$ cat config.mk
export PLATFORM = ihp-sg13g2
export DESIGN_NAME = wash_timer_sequencer
export DESIGN_NICKNAME = d
export VERILOG_FILES = /design/src/rtl/wash_timer_sequencer.sv
export SDC_FILE = /design/constraint.sdc
export NUM_CORES = 1
export LEC_CHECK = 0
export BUFFER_PORTS_ARGS = -buffer_cell sg13g2_buf_2
export CAP_MARGIN = 30
export CORE_MARGIN = 20
export CORE_UTILIZATION = 54
export DETAILED_ROUTE_END_ITERATION = 10
export PLACE_DENSITY = 0.83
export SLEW_MARGIN = 0
export SYNTH_ARGS = -nofsm -noshare
export SYNTH_HDL_FRONTEND = slang
export SYNTH_SLANG_ARGS = --single-unit
$ cat constraint.sdc
create_clock -name Clock -period 2.6 [get_ports Clock]
set_input_delay 0.39 -clock Clock [delete_from_list [all_inputs] [get_ports Clock]]
set_output_delay 0.39 -clock Clock [all_outputs]
set_load 0.02 [all_outputs]
$ cat src/rtl/wash_timer_sequencer.sv
`timescale 1ns/1ps
// wash_timer_sequencer
// Sequences a washer run: IDLE -> ARMED -> WASH -> DRAIN -> SPIN -> IDLE.
// A shared prescaler divides Clock into timing ticks. WASH and SPIN each
// count their length in ticks. Pause freezes the timing but never blocks
// state transitions. When Door_Lock falls during a run, the run is cancelled,
// and that cancellation takes priority over any expiry in the same cycle.
// Every output is driven straight from a flop.
module wash_timer_sequencer #(
  parameter int unsigned TICK_DIV     = 1000,
  parameter int unsigned QUICK_TICKS  = 8,
  parameter int unsigned NORMAL_TICKS = 20,
  parameter int unsigned HEAVY_TICKS  = 40,
  parameter int unsigned SPIN_TICKS   = 10
) (
  input  logic       Clock,
  input  logic       Reset,
  input  logic [1:0] Program,
  input  logic       Door_Lock,
  input  logic       Motor_on,
  input  logic       Drained,
  input  logic       Pause,
  output logic       Cycle_Timeout,
  output logic       Spin_Timeout,
  output logic       Abort,
  output logic       Busy,
  output logic [2:0] Phase,
  output logic [7:0] Remaining
);

  typedef enum logic [2:0] {
    IDLE  = 3'b000,
    ARMED = 3'b001,
    WASH  = 3'b010,
    DRAIN = 3'b011,
    SPIN  = 3'b100
  } state_e;

  localparam logic [15:0] TICK_LAST  = 16'(TICK_DIV - 1);
  localparam logic [7:0]  QUICK_LEN  = 8'(QUICK_TICKS);
  localparam logic [7:0]  NORMAL_LEN = 8'(NORMAL_TICKS);
  localparam logic [7:0]  HEAVY_LEN  = 8'(HEAVY_TICKS);
  localparam logic [7:0]  SPIN_LEN   = 8'(SPIN_TICKS);

  // Wash length for a latched program code; code 11 is run as normal.
  function automatic logic [7:0] wash_len(input logic [1:0] prog);
    logic [7:0] len;
    case (prog)
      2'b00:   len = QUICK_LEN;
      2'b01:   len = NORMAL_LEN;
      2'b10:   len = HEAVY_LEN;
      2'b11:   len = NORMAL_LEN;
      default: len = NORMAL_LEN;
    endcase
    return len;
  endfunction

  state_e      state_q, state_d;
  logic [1:0]  prog_q, prog_d;
  logic [15:0] presc_q, presc_d;
  logic [7:0]  rem_q, rem_d;
  logic        cyc_to_q, cyc_to_d;
  logic        spin_to_q, spin_to_d;
  logic        abort_q, abort_d;
  logic        busy_q, busy_d;
  logic        timed_s;
  logic        run_s;
  logic        tick_s;

  // The prescaler runs only in a timed phase while not paused.
  assign timed_s = (state_q == WASH) || (state_q == SPIN);
  assign run_s   = timed_s && !Pause;
  assign tick_s  = run_s && (presc_q == TICK_LAST);

  // State register, with asynchronous clear of the run and all outputs.
  always_ff @(posedge Clock or negedge Reset) begin
    if (!Reset) begin
      state_q   <= IDLE;
      prog_q    <= 2'b00;
      presc_q   <= 16'd0;
      rem_q     <= 8'd0;
      cyc_to_q  <= 1'b0;
      spin_to_q <= 1'b0;
      abort_q   <= 1'b0;
      busy_q    <= 1'b0;
    end else begin
      state_q   <= state_d;
      prog_q    <= prog_d;
      presc_q   <= presc_d;
      rem_q     <= rem_d;
      cyc_to_q  <= cyc_to_d;
      spin_to_q <= spin_to_d;
      abort_q   <= abort_d;
      busy_q    <= busy_d;
    end
  end

  // Next-state, prescaler, tick countdown and pulse generation.
  always_comb begin
    state_d   = state_q;
    prog_d    = prog_q;
    presc_d   = presc_q;
    rem_d     = rem_q;
    cyc_to_d  = 1'b0;
    spin_to_d = 1'b0;
    abort_d   = 1'b0;

    if (tick_s) begin
      presc_d = 16'd0;
    end else if (run_s) begin
      presc_d = presc_q + 16'd1;
    end else begin
      presc_d = presc_q;
    end

    case (state_q)
      IDLE: begin
        rem_d   = 8'd0;
        presc_d = 16'd0;
        if (Door_Lock) begin
          state_d = ARMED;
          prog_d  = Program;
        end else begin
          state_d = IDLE;
        end
      end

      ARMED: begin
        if (!Door_Lock) begin
          state_d = IDLE;
          rem_d   = 8'd0;
          presc_d = 16'd0;
          abort_d = 1'b1;
        end else if (Motor_on) begin
          state_d = WASH;
          rem_d   = wash_len(prog_q);
          presc_d = 16'd0;
        end else begin
          state_d = ARMED;
        end
      end

      WASH: begin
        if (!Door_Lock) begin
          state_d = IDLE;
          rem_d   = 8'd0;
          presc_d = 16'd0;
          abort_d = 1'b1;
        end else if (tick_s && Motor_on) begin
          // Ticks with the motor stopped are dropped, not deferred.
          if (rem_q <= 8'd1) begin
            state_d  = DRAIN;
            rem_d    = 8'd0;
            cyc_to_d = 1'b1;
          end else begin
            rem_d = rem_q - 8'd1;
          end
        end else begin
          state_d = WASH;
        end
      end

      DRAIN: begin
        if (!Door_Lock) begin
          state_d = IDLE;
          rem_d   = 8'd0;
          presc_d = 16'd0;
          abort_d = 1'b1;
        end else if (Drained) begin
          state_d = SPIN;
          rem_d   = SPIN_LEN;
          presc_d = 16'd0;
        end else begin
          state_d = DRAIN;
        end
      end

      SPIN: begin
        if (!Door_Lock) begin
          state_d = IDLE;
          rem_d   = 8'd0;
          presc_d = 16'd0;
          abort_d = 1'b1;
        end else if (tick_s) begin
          if (rem_q <= 8'd1) begin
            state_d   = IDLE;
            rem_d     = 8'd0;
            presc_d   = 16'd0;
            spin_to_d = 1'b1;
          end else begin
            rem_d = rem_q - 8'd1;
          end
        end else begin
          state_d = SPIN;
        end
      end

      default: begin
        state_d = IDLE;
        rem_d   = 8'd0;
        presc_d = 16'd0;
      end
    endcase

    busy_d = (state_d != IDLE);
  end

  assign Cycle_Timeout = cyc_to_q;
  assign Spin_Timeout  = spin_to_q;
  assign Abort         = abort_q;
  assign Busy          = busy_q;
  assign Phase         = state_q;
  assign Remaining     = rem_q;

endmodule

Word level (Yosys, flattened, before mapping)
Cells that the tools add are included.
{ "word_totals": {"regBits": 33, "latchBits": 0, "ramBits": 0, "mem_bits_ro": 0, "output_inout_bits": 15, "elab_cells": 78, "memories": 0} }
{ "op_classes": {"add_sub_neg": 2, "n_mul": 0, "n_div": 0, "order_cmp": 1, "n_eq_ne": 12, "n_shift": 0, "muxes": 43, "bitwise": 0, "n_reduce_logical": 12} }
{ "op_table": {"columns": ["op", "count"], "rows": [
  ["16-bit two-way mux", 10],
  ["8-bit two-way mux", 9],
  ["16-bit case mux with 4 select lines", 1],
  ["8-bit case mux with 4 select lines", 1],
  ["3-bit two-way mux", 8],
  ["8-bit case mux with 3 select lines", 1],
  ["16-bit by 1-bit adder with 16-bit output (second input constant)", 1],
  ["16-bit by 10-bit equality test with 1-bit output (second input constant)", 1],
  ["3-bit case mux with 5 select lines", 1],
  ["1-bit two-way mux", 10],
  ["3-bit != test (second input constant)", 3],
  ["8-bit by 1-bit less-or-equal comparator with 1-bit output (second input constant)", 1],
  ["8-bit by 1-bit subtractor with 8-bit output (second input constant)", 1],
  ["3-bit by 2-bit equality test with 1-bit output (second input constant)", 2],
  ["2-bit equality test (second input constant)", 2],
  ["2-bit two-way mux", 2],
  ["4-bit AND reduction", 1],
  ["4-bit OR reduction", 1],
  ["3-bit by 1-bit equality test with 1-bit output (second input constant)", 1],
  ["3-bit equality test (second input constant)", 1],
  ["1-bit logical AND", 3],
  ["3-bit zero test", 1],
  ["3-bit by 2-bit != test with 1-bit output (second input constant)", 1],
  ["3-bit nonzero test", 1],
  ["other kinds (6)", 6]
]} }

Longest topological paths before layout
Gate-level depths: netlist of run 1.
{ "logic_depth": {"depth_word": 9, "mapped_depth": 8, "ltp_nobuf": 5} }

Least setup slack after synthesis of run 1
Ideal clock, no wire load.
{ "synth_path": {"path_type": "register to register", "from": "register state_q[2], in the netlist Phase[2]", "to": "register rem_q[4], in the netlist Remaining[4]", "setup_time_ns": 0.130, "arrival_ns": 1.159, "path_slack_ns": 1.311, "stages_incl_launch_ff": 9, "n_path_buf": 3, "path_cell_list": "dfrbpq_1 buf_16 xor2_1 and3_2 a221oi_1 buf_4 or2_1 buf_4 o21ai_1"} }
{ "synth_between": {"elab_chain_len": 7, "elab_cells_between_ends": 14, "cone_classes": "eq/ne: 8; mux: 1; reduce/logical: 5"} }
{ "synth_rtl": {"columns": ["element", "line", "text"], "rows": [
  ["start: declaration", "58", "state_e state_q, state_d;"],
  ["start signal: assignment", "87", "state_q <= state_d;"],
  ["3-bit by 2-bit equality test with 1-bit output / 3-bit equality test (equally long branches)", "71, 116", null],
  ["1-bit logical OR", "71", "assign timed_s = (state_q == WASH) || (state_q == SPIN);"],
  ["1-bit logical AND", "72", "assign run_s = timed_s && !Pause;"],
  ["1-bit logical AND", "73", "assign tick_s = run_s && (presc_q == TICK_LAST);"],
  ["1-bit logical AND", "149", "end else if (tick_s && Motor_on) begin"],
  ["3-bit by 2-bit != test with 1-bit output (no source line)", null, null],
  ["4-bit AND reduction (no source line)", null, null],
  ["end signal: assignment", "90", "rem_q <= rem_d;"],
  ["end: declaration", "61", "logic [7:0] rem_q, rem_d;"]
]} }
Several ways; a longest one is shown, not always the timed one.
A chain may end at the register's enable or synchronous reset.

Final worst setup path of run 1
{ "layout_path": {"from": "register state_q[1], in the netlist Phase[1]", "to": "register rem_q[5], in the netlist Remaining[5]"} }
Same word-level chain as after synthesis.

==> results by group, run 1 <==
Run status
  – Status: finished, final reports clean

STA
  – Worst-Margin Slew: around 0.49 ns
  – Fin crit period: 1.61 ns
  – Clock Skew: 0.00422 ns
  – Max_slew headroom: 80.5%
  – Setup_tns: 0 ns
  – Endpoints failing hold: 0
  – F_max: about 620 MHz
  – Crit share post-route: between 60% and 70%
  – Endpoints failing setup: 0
  – RSZ-0062 raised after global routing: false
  – Pins over their slew limit: 0
  – Post-route setup slack: roughly 0.99 ns
  – Max-fanout violation count: 0

Clocking
  – Setup Fix Bufs, Post-CTS: 0
  – Worst skew pair latency: about 0.22 ns
  – H-Tree Depth: 3
  – Cts hold-fix bufs: 0
  – CTS tree: built
  – # clock sinks: 33
  – CTS Buf Count: 9
  – Post-CTS Resized: 0
  – CTS root buf: buf_4
  – Maximum root-to-sink buffer count: 2
  – Clock slew at reported path FFs: 0.04 ns

Synthesis
  – Yosys cell types: 28
  – Post-Synthesis Cells: about 200
  – Post-synthesis sequential area ratio: 48.6%
  – Syn. warnings: 1
  – Register bit total from synthesis: 33
  – Post-Syn Area: 0.00333 mm²
  – Syn avg cell area: about 17 µm²
  – Ys flop type: dfrbpq_1
  – Post-synthesis net count: 206

Floorplanning
  – Core Region: between 0.005 and 0.006 mm²
  – Initial Util: 56.3%
  – Site row count: 20
  – Tap cells: 0
  – Die Width: about 120 µm
  – Die height: 119 µm
  – Total Die Area: 0.0140 mm²
  – Ports: 23

Critical path
  – CP startpoint kind: flip-flop
  – Largest fanout on the critical path: 8
  – Max stage delay on crit path: 0.43 ns
  – Arrival time at the worst endpoint: 1.71 ns
  – Critical-path top delay cell: a221oi_1
  – Top Family by Delay on Critical Path: compound AO/OA/AOI/OAI gates
  – Cell Chain, Critical Path: buf_1 -> nor2b_1 -> a22oi_1 -> a221oi_1 -> or2_1 -> o21ai_1
  – Crit path capture type: flip-flop
  – Setup CP Type: reg2reg
  – Buf+Inv Stages, Crit Path: 1
  – Worst Path Required: around 2.7 ns

Routing
  – DR WL/cell: 24.2 µm
  – Metal4 wire length: roughly 120 µm
  – DRC: 0
  – Routed wl Metal3: about 2300 µm
  – DR iter-0 viols: 141
  – Vias: 1525
  – Post-DRT Antenna Nets: 0
  – First-pass iteration count of the detailed router: 4
  – Metal2 WL: approximately 3300 µm
  – Final wirelength: 5760 µm
  – Via-to-Cell Ratio: approximately 6.4

Placed design
  – DP HPWL: 4240 µm
  – # placed instances: 222
  – GP Congestion: 0.493
  – Port bufs: 22
  – Place WS: 1.06 ns

Worst hold path
  – HP Class: reg2reg

Flow run
  – Max cap viols: 0

Final layout
  – Share of layout cells above drive strength 1: 13.9%
  – Layout area overhead: 9.59%
  – # fillers: just over 300
  – Antenna cells: 0
  – Final layout net count: around 240
  – Final core utilization: 61.7%
  – Final instance count without filler cells: 238

Pwr
  – Pwr Total: 0.00110 W
  – Power Density: slightly above 300 mW/mm²
  – VDD IR max: 4.83 mV
  – P_leak: ~160 nW

GRT
  – Vias in the first global route: 1560
  – Largest net degree at the start of global routing: 9
  – GRT overflow: 0
  – Global-route wire length before repair: 9370 µm
  – Total Routing Usage GR: 6.02%
  – Initial antenna violation count: 0
[cell families (layout without fill, tap and decap cells)]
family / Yosys count / count (layout) / share of synthesized area, %
AOI/OAI and AO/OA: 32 / 32 / 10.1
xor gates and xnor gates: 19 / 19 / 8.28
buffers and inverters: 13 / 53 / 4.47
DFF: 33 / 33 / 48.6
muxes: 3 / 3 / 1.63
and+or+nand+nor: 98 / 98 / 27.0
[sequential cells by signal, summed over array words and instances, names as in the netlist]
register and cells:
Busy 1, Abort 1, Spin_Timeout 1, Phase 3, Cycle_Timeout 1, prog_q 2, Remaining 8, presc_q 16
[cell type report]
class                      instances  area, µm²  share of cell area (%)
multi-input combinational        152       1560                    42.9
sequential                        33       1620                    44.3
clock inverter                     7       38.1                    1.04
clock buffer                       9        131                    3.58
timing repair buffer              32        272                    7.46
inverter                           5       27.2                   0.746
[synthesized netlist by cell type (7+ instances only)]
| library cell | count | area, µm² |
|---|---|---|
| xor2_1 | 10 | 145 |
| nand2_1 | 7 | 50.8 |
| nand3_1 | 8 | 72.6 |
| o21ai_1 | 14 | 127 |
| a21o_1 | 7 | 88.9 |
| nor3_1 | 7 | 63.5 |
| xnor2_1 | 9 | 131 |
| dfrbpq_1 | 33 | 1620 |
| nor4_1 | 8 | 87.1 |
| nor2_1 | 31 | 225 |
| nand2b_1 | 8 | 72.6 |
[cells in the final DEF, fill, tap and decap left out, types with 2 or more instances in the layout]
cell      synthesis  layout
and3_1            5       5
nor4_1            8       8
xnor2_1           9       9
mux2_1            3       3
buf_4             3       9
a21o_1            7       7
o21ai_1          14      14
nand2b_1          8       8
buf_1             2      10
buf_2             2      22
inv_1             5      12
nand2_1           7       7
a21oi_1           4       4
nand4_1           4       4
nor2_1           31      31
dfrbpq_1         33      33
a22oi_1           5       5
or2_1             5       5
xor2_1           10      10
and2_1            5       5
nand3_1           8       8
a221oi_1          2       2
and4_1            4       4
nor3_1            7       7
nor2b_1           4       4
[per-layer routing]
layer | vias to the layer above | track usage (%) | share of wire, %
Metal2 | 697 | 15.9 | 57
Metal3 | 33 | 9.04 | 41
Metal1 | 793 | - | -
Metal5 | - | 0 | 0.17
Metal4 | 2 | 0 | 2.0
[power by group]
part           total (W)  internal (W)  switching, W
sequential      0.000726      0.000711     0.0000149
clock           0.000266      0.000135      0.000131
combinational   0.000110     0.0000433     0.0000665
total            0.00110      0.000889      0.000213
[worst register-to-register path: stages (launching register included)]
cell	delay, ns
dfrbpq_1	0.26
buf_1	0.17
nor2b_1	0.16
a22oi_1	0.12
a221oi_1	0.43
or2_1	0.26
o21ai_1	0.09
[metrics by stage]
step           cell area, µm²  hold WS [ns]
4_1_cts                  3650         0.308
6_report                 3650         0.308
3_3_place_gp             3480         0.306
2_1_floorplan            3330         0.297
3_5_place_dp             3480         0.297
5_1_grt                  3650         0.329
[path summary, 6_finish.rpt]
kind / slack, ns / end / start / cells past startpoint
setup / recovery: 0.99 / Remaining[5] / Phase[1] / 6
hold / removal: 0.31 / Remaining[7] / Remaining[7] / 2
max in group asynchronous: 1.56 / presc_q[10] / Reset / 4
setup reg to reg: 0.99 / Remaining[5] / Phase[1] / 6
min in group asynchronous: 0.36 / Remaining[0] / Reset / 1
hold reg to reg: 0.31 / Remaining[7] / Remaining[7] / 2
(Power assumes the default switching activity.)
==> run 2: changes to the inputs <==
--- a/config.mk
+++ b/config.mk
@@ -8,9 +8,9 @@
 export BUFFER_PORTS_ARGS = -buffer_cell sg13g2_buf_2
 export CAP_MARGIN = 30
 export CORE_MARGIN = 20
-export CORE_UTILIZATION = 54
+export CORE_UTILIZATION = 52
 export DETAILED_ROUTE_END_ITERATION = 10
-export PLACE_DENSITY = 0.83
+export PLACE_DENSITY = 0.84
 export SLEW_MARGIN = 0
 export SYNTH_ARGS = -nofsm -noshare
 export SYNTH_HDL_FRONTEND = slang
==> constraint.sdc (replaced) <==
create_clock -name Clock -period 1.45 [get_ports Clock]
set_input_delay 0.2175 -clock Clock [delete_from_list [all_inputs] [get_ports Clock]]
set_output_delay 0.2175 -clock Clock [all_outputs]
set_load 0.02 [all_outputs]
==> results by group, run 2 (same netlist as run 1, synthesis figures left out) <==
GRT
  – Vias in the first global route: roughly 1500
  – Total Routing Usage GR: 6.19%
  – Initial antenna violation count: 0
  – Largest net degree at the start of global routing: 9
  – GRT overflow: 0
  – Global-route wire length before repair: 9580 µm

Routing
  – Final wirelength: just over 6000 µm
  – DR iter-0 viols: between 100 and 150
  – DRC: 0
  – Vias: 1583
  – Via-to-Cell Ratio: 6.49
  – First-pass iteration count of the detailed router: 4
  – DR WL/cell: roughly 25 µm
  – Post-DRT Antenna Nets: 0

Clocking
  – Maximum root-to-sink buffer count: 2
  – Cts hold-fix bufs: 0
  – CTS root buf: buf_4
  – Worst skew pair latency: 0.22 ns
  – CTS Buf Count: 9
  – Clock slew at reported path FFs: ~0.040 ns
  – CTS tree: built
  – # clock sinks: 33
  – H-Tree Depth: 3

Pwr
  – Psw: 0.000381 W
  – VDD IR max: 3.51 mV
  – Int Pwr: 0.00160 W
  – Clock Power Share: approximately a quarter
  – Pwr Total: 0.00198 W
  – Comb pwr share: 10.4%
  – Reg power frac: 65.8%
  – Power Density: 535 mW/mm²
  – Net Sw Frac: roughly 19%
  – P_leak: 164 nW

Critical path
  – Critical-path top delay cell: nor4_2
  – R2R depth: 5
  – Crit. path cell count: 5
  – CP startpoint kind: flip-flop
  – Buf+Inv Stages, Crit Path: 2
  – Crit path capture type: flip-flop
  – Top Family by Delay on Critical Path: simple AND/OR/NAND/NOR gates
  – Largest fanout on the critical path: 8
  – Arrival time at the worst endpoint: 1.48 ns
  – Max stage delay on crit path: 0.34 ns
  – Worst Path Required: 1.55 ns
  – Cell Chain, Critical Path: buf_1 -> inv_1 -> nor4_2 -> or2_1 -> o21ai_1
  – Setup CP Type: reg2reg

STA
  – Endpoints failing hold: 0
  – Post-route setup slack: 0.0668 ns
  – Max_slew headroom: 85.4%
  – F_max: approximately 720 MHz
  – Fin crit period: ~1.4 ns
  – Clock Skew: 0.00654 ns
  – Crit share post-route: a little over nine tenths
  – Worst-Margin Slew: 0.367 ns
  – Endpoints failing setup: 0
  – Max-fanout violation count: 0
  – Pins over their slew limit: 0

Worst hold path
  – Hold Path Depth: 2
  – HP Class: in2reg

Final layout
  – Commonest non-fill, non-tap cell in the layout: dfrbpq_1
  – Register area: 0.00162 mm²
  – # fillers: 306
  – Max reg flops: 16
  – Final layout net count: 247
  – Commonest cells after routing, fill and taps aside: dfrbpq_1, nor2_1, buf_2
  – Multi-input logic area: 0.00156 mm²
  – Final instance area: ~0.0037 mm²
  – Final instance count without filler cells: 244
  – Final core utilization: 61.5%
  – Antenna cells: 0
  – Top reg by flops: presc_q
  – Share of layout cells above drive strength 1: 14.8%
  – Layout area overhead: 11.2%

Run status
  – Status: finished, final reports clean

Floorplanning
  – Initial Util: 55.3%
  – Die height: around 120 µm
  – Total Die Area: between 0.01 and 0.015 mm²
  – Site row count: 20
  – Tap cells: 0
  – Die Width: 120 µm
  – Core Region: approximately 0.0060 mm²
  – Ports: 23

Placed design
  – DP HPWL: 4460 µm
  – Placed instance area: 0.00350 mm²
  – Place WS: 0.119 ns
  – # placed instances: 225
  – Port bufs: 22
  – GP Congestion: 0.503

Flow run
  – Max cap viols: 0
## run 2: timing repair
item,CTS,global route
hold endpoints to repair,0,0
setup buffers,0,3
resized for setup,0,0
endpoints found under the setup margin,0,4
## run 2: worst paths after layout
path | slack [ns] | start | end
max in group asynchronous | 0.95 | Reset | Cycle_Timeout
min in group asynchronous | 0.21 | Reset | Remaining[4]
worst min register to register | 0.32 | Remaining[7] | Remaining[7]
worst max register to register | 0.07 | Phase[1] | Remaining[1]
worst min-delay path | 0.18 | Door_Lock | Abort
worst max-delay path | 0.07 | Phase[1] | Remaining[1]
## run 2: power by group through the flow
stage	combinational, W	clock [W]	sequential, W
after global routing	0.000228	0.000535	0.00130
after detailed placement	0.000203	0	0.00132
after global placement	0.000201	0	0.00132
after floorplan	0.000125	0	0.00132
final	0.000206	0.000471	0.00130
after CTS	0.000204	0.000487	0.00130
## run 2: through the flow
stage          hold WS [ns]  setup TNS (ns)
2_1_floorplan         0.273               0
3_5_place_dp          0.306               0
5_1_grt               0.165        -0.00120
4_1_cts               0.177               0
3_3_place_gp          0.309               0
6_report              0.183               0
## run 2: area by class of cell
cell class,instances,area share [%]
clock inverter,7,1.03
clock buffer,9,3.53
sequential,33,43.7
timing repair buffer,38,8.82
inverter,5,0.735
multi-input combinational,152,42.2
## run 2: routing by layer
layer | up-vias | track usage (%) | wire, µm
Metal1 | 804 | - | -
Metal2 | 723 | 17.1 | 3320
Metal3 | 56 | 8.72 | 2470
Metal4 | 0 | 0 | 237
Metal5 | - | 0 | 0
==> run 3: changes to the inputs <==
--- a/config.mk
+++ b/config.mk
@@ -11,6 +11,7 @@
 export CORE_UTILIZATION = 52
 export DETAILED_ROUTE_END_ITERATION = 10
 export PLACE_DENSITY = 0.84
+export SETUP_SLACK_MARGIN = 0.15
 export SLEW_MARGIN = 0
 export SYNTH_ARGS = -nofsm -noshare
 export SYNTH_HDL_FRONTEND = slang
==> results by group, run 3 (same netlist as run 1, synthesis figures left out) <==
GRT
  – Largest net degree at the start of global routing: 9
  – Initial antenna violation count: 0
  – Total Routing Usage GR: 6.36%
  – Vias in the first global route: 1545
  – Global-route wire length before repair: 9830 µm
  – GRT overflow: 0

Placed design
  – Port bufs: 22
  – GP Congestion: between 0.5 and 0.6
  – Place WS: 0.119 ns
  – DP HPWL: around 4500 µm
  – Placed instance area: 0.00350 mm²

Floorplanning
  – Die height: 120 µm
  – Die Width: 120 µm
  – Core Region: 0.00602 mm²
  – Ports: 23
  – Tap cells: 0
  – Site row count: 20
  – Total Die Area: 0.0144 mm²
  – Initial Util: a little under three fifths

Final layout
  – Antenna cells: 0
  – Top reg by flops: presc_q
  – Final layout net count: 254
  – Share of layout cells above drive strength 1: around a fifth
  – # fillers: 298
  – Layout area overhead: 14.9%
  – Commonest non-fill, non-tap cell in the layout: dfrbpq_1
  – Max reg flops: 16
  – Commonest cells after routing, fill and taps aside: dfrbpq_1, nor2_1, buf_2
  – Final instance area: 0.00383 mm²

Clocking
  – # clock sinks: 33
  – Cts hold-fix bufs: 0
  – H-Tree Depth: 3
  – Maximum root-to-sink buffer count: 2
  – CTS tree: built
  – CTS Buf Count: 9
  – Clock slew at reported path FFs: 0.04 ns
  – CTS root buf: buf_4
  – Worst skew pair latency: 0.23 ns

STA
  – Endpoints failing hold: 0
  – Setup_tns: 0 ns
  – Fin crit period: 1.27 ns
  – Crit share post-route: 87.8%
  – Post-route setup slack: 0.177 ns
  – Pins over their slew limit: 0
  – F_max: slightly below 800 MHz
  – Worst-Margin Slew: 0.331 ns
  – Endpoints failing setup: 0
  – Max_slew headroom: 86.8%
  – Max-fanout violation count: 0
  – Clock Skew: roughly 0.0068 ns
  – RSZ-0062 raised after global routing: true

Critical path
  – R2R depth: 8
  – Worst Path Required: 1.54 ns
  – Arrival time at the worst endpoint: approximately 1.4 ns
  – Worst setup path start: Phase[2]
  – Largest fanout on the critical path: 5
  – Worst r2r src: Phase[2]
  – Setup CP Type: reg2reg
  – Crit path capture type: flip-flop
  – Reg2Reg Setup Slack: 0.18 ns
  – CP startpoint kind: flip-flop
  – Worst R2R End: Remaining[6]

Routing
  – First-pass iteration count of the detailed router: 4
  – Via-to-Cell Ratio: 6.41
  – Final wirelength: approximately 6200 µm
  – Vias: between 1500 and 2000
  – DR WL/cell: 24.8 µm
  – DR iter-0 viols: 153
  – DRC: 0
  – Post-DRT Antenna Nets: 0

Pwr
  – Power Density: 522 mW/mm²
  – P_leak: around 160 nW
  – VDD IR max: between 3 and 4 mV

Worst hold path
  – Min-delay src: Door_Lock
  – HP Class: in2reg
  – Hold Path Depth: 2
  – Endpoint, Worst Hold: Abort

Run status
  – Status: finished, final reports clean

Flow run
  – Max cap viols: 0
[run 3: worst max-delay path: stages, from the launching register on]
cell,delay [ns]
dfrbpq_2,0.21
xor2_1,0.20
buf_1,0.12
nand2b_1,0.09
a221oi_1,0.16
buf_2,0.13
buf_1,0.10
o21ai_1,0.08
o21ai_1,0.04
[run 3: metal layers]
metal / global-route usage, % / up-vias / wire, µm
Metal5: 0 / - / 0
Metal2: 17.9 / 723 / 3350
Metal1: - / 818 / -
Metal3: 8.80 / 69 / 2540
Metal4: 0 / 0 / 341
[run 3: worst max path at each step]
stage	endpoint	depth (start not counted)	slack, ns
floorplan	Remaining[4]	8	0.16
global placement	Remaining[5]	5	0.14
detailed placement	presc_q[14]	5	0.12
CTS	Remaining[6]	6	0.15
global route	Remaining[6]	8	0.11
finish	Remaining[6]	8	0.18
[run 3: power by group]
part	switching, W	internal, W	total [W]
sequential	0.0000267	0.00128	0.00130
clock	0.000234	0.000242	0.000475
combinational	0.000131	0.0000908	0.000222
[run 3: area by class of cell]
type,instances,area [µm²],area share [%]
inverter,5,27.2,0.711
sequential,33,1620,42.3
multi-input combinational,152,1620,42.3
clock buffer,9,131,3.41
timing repair buffer,45,392,10.2
clock inverter,7,38.1,0.996
[run 3: through the flow]
stage / utilization, % / std cells / total power [W] / hold WS (ns)
finish: 63.5 / 251 / 0.00200 / 0.181
global route: 63.5 / 251 / 0.00208 / 0.165
CTS: 61.8 / 245 / 0.00200 / 0.177
detailed placement: 58.1 / 225 / 0.00152 / 0.306
global placement: 58.1 / 225 / 0.00152 / 0.309
floorplan: - / 198 / 0.00145 / 0.273
[run 3: what timing repair did]
item                       4_1_cts  5_1_grt
setup endpoints to repair       10       22
pin swaps                        4        4
setup buffers                    4        6
gates resized for setup          2        9
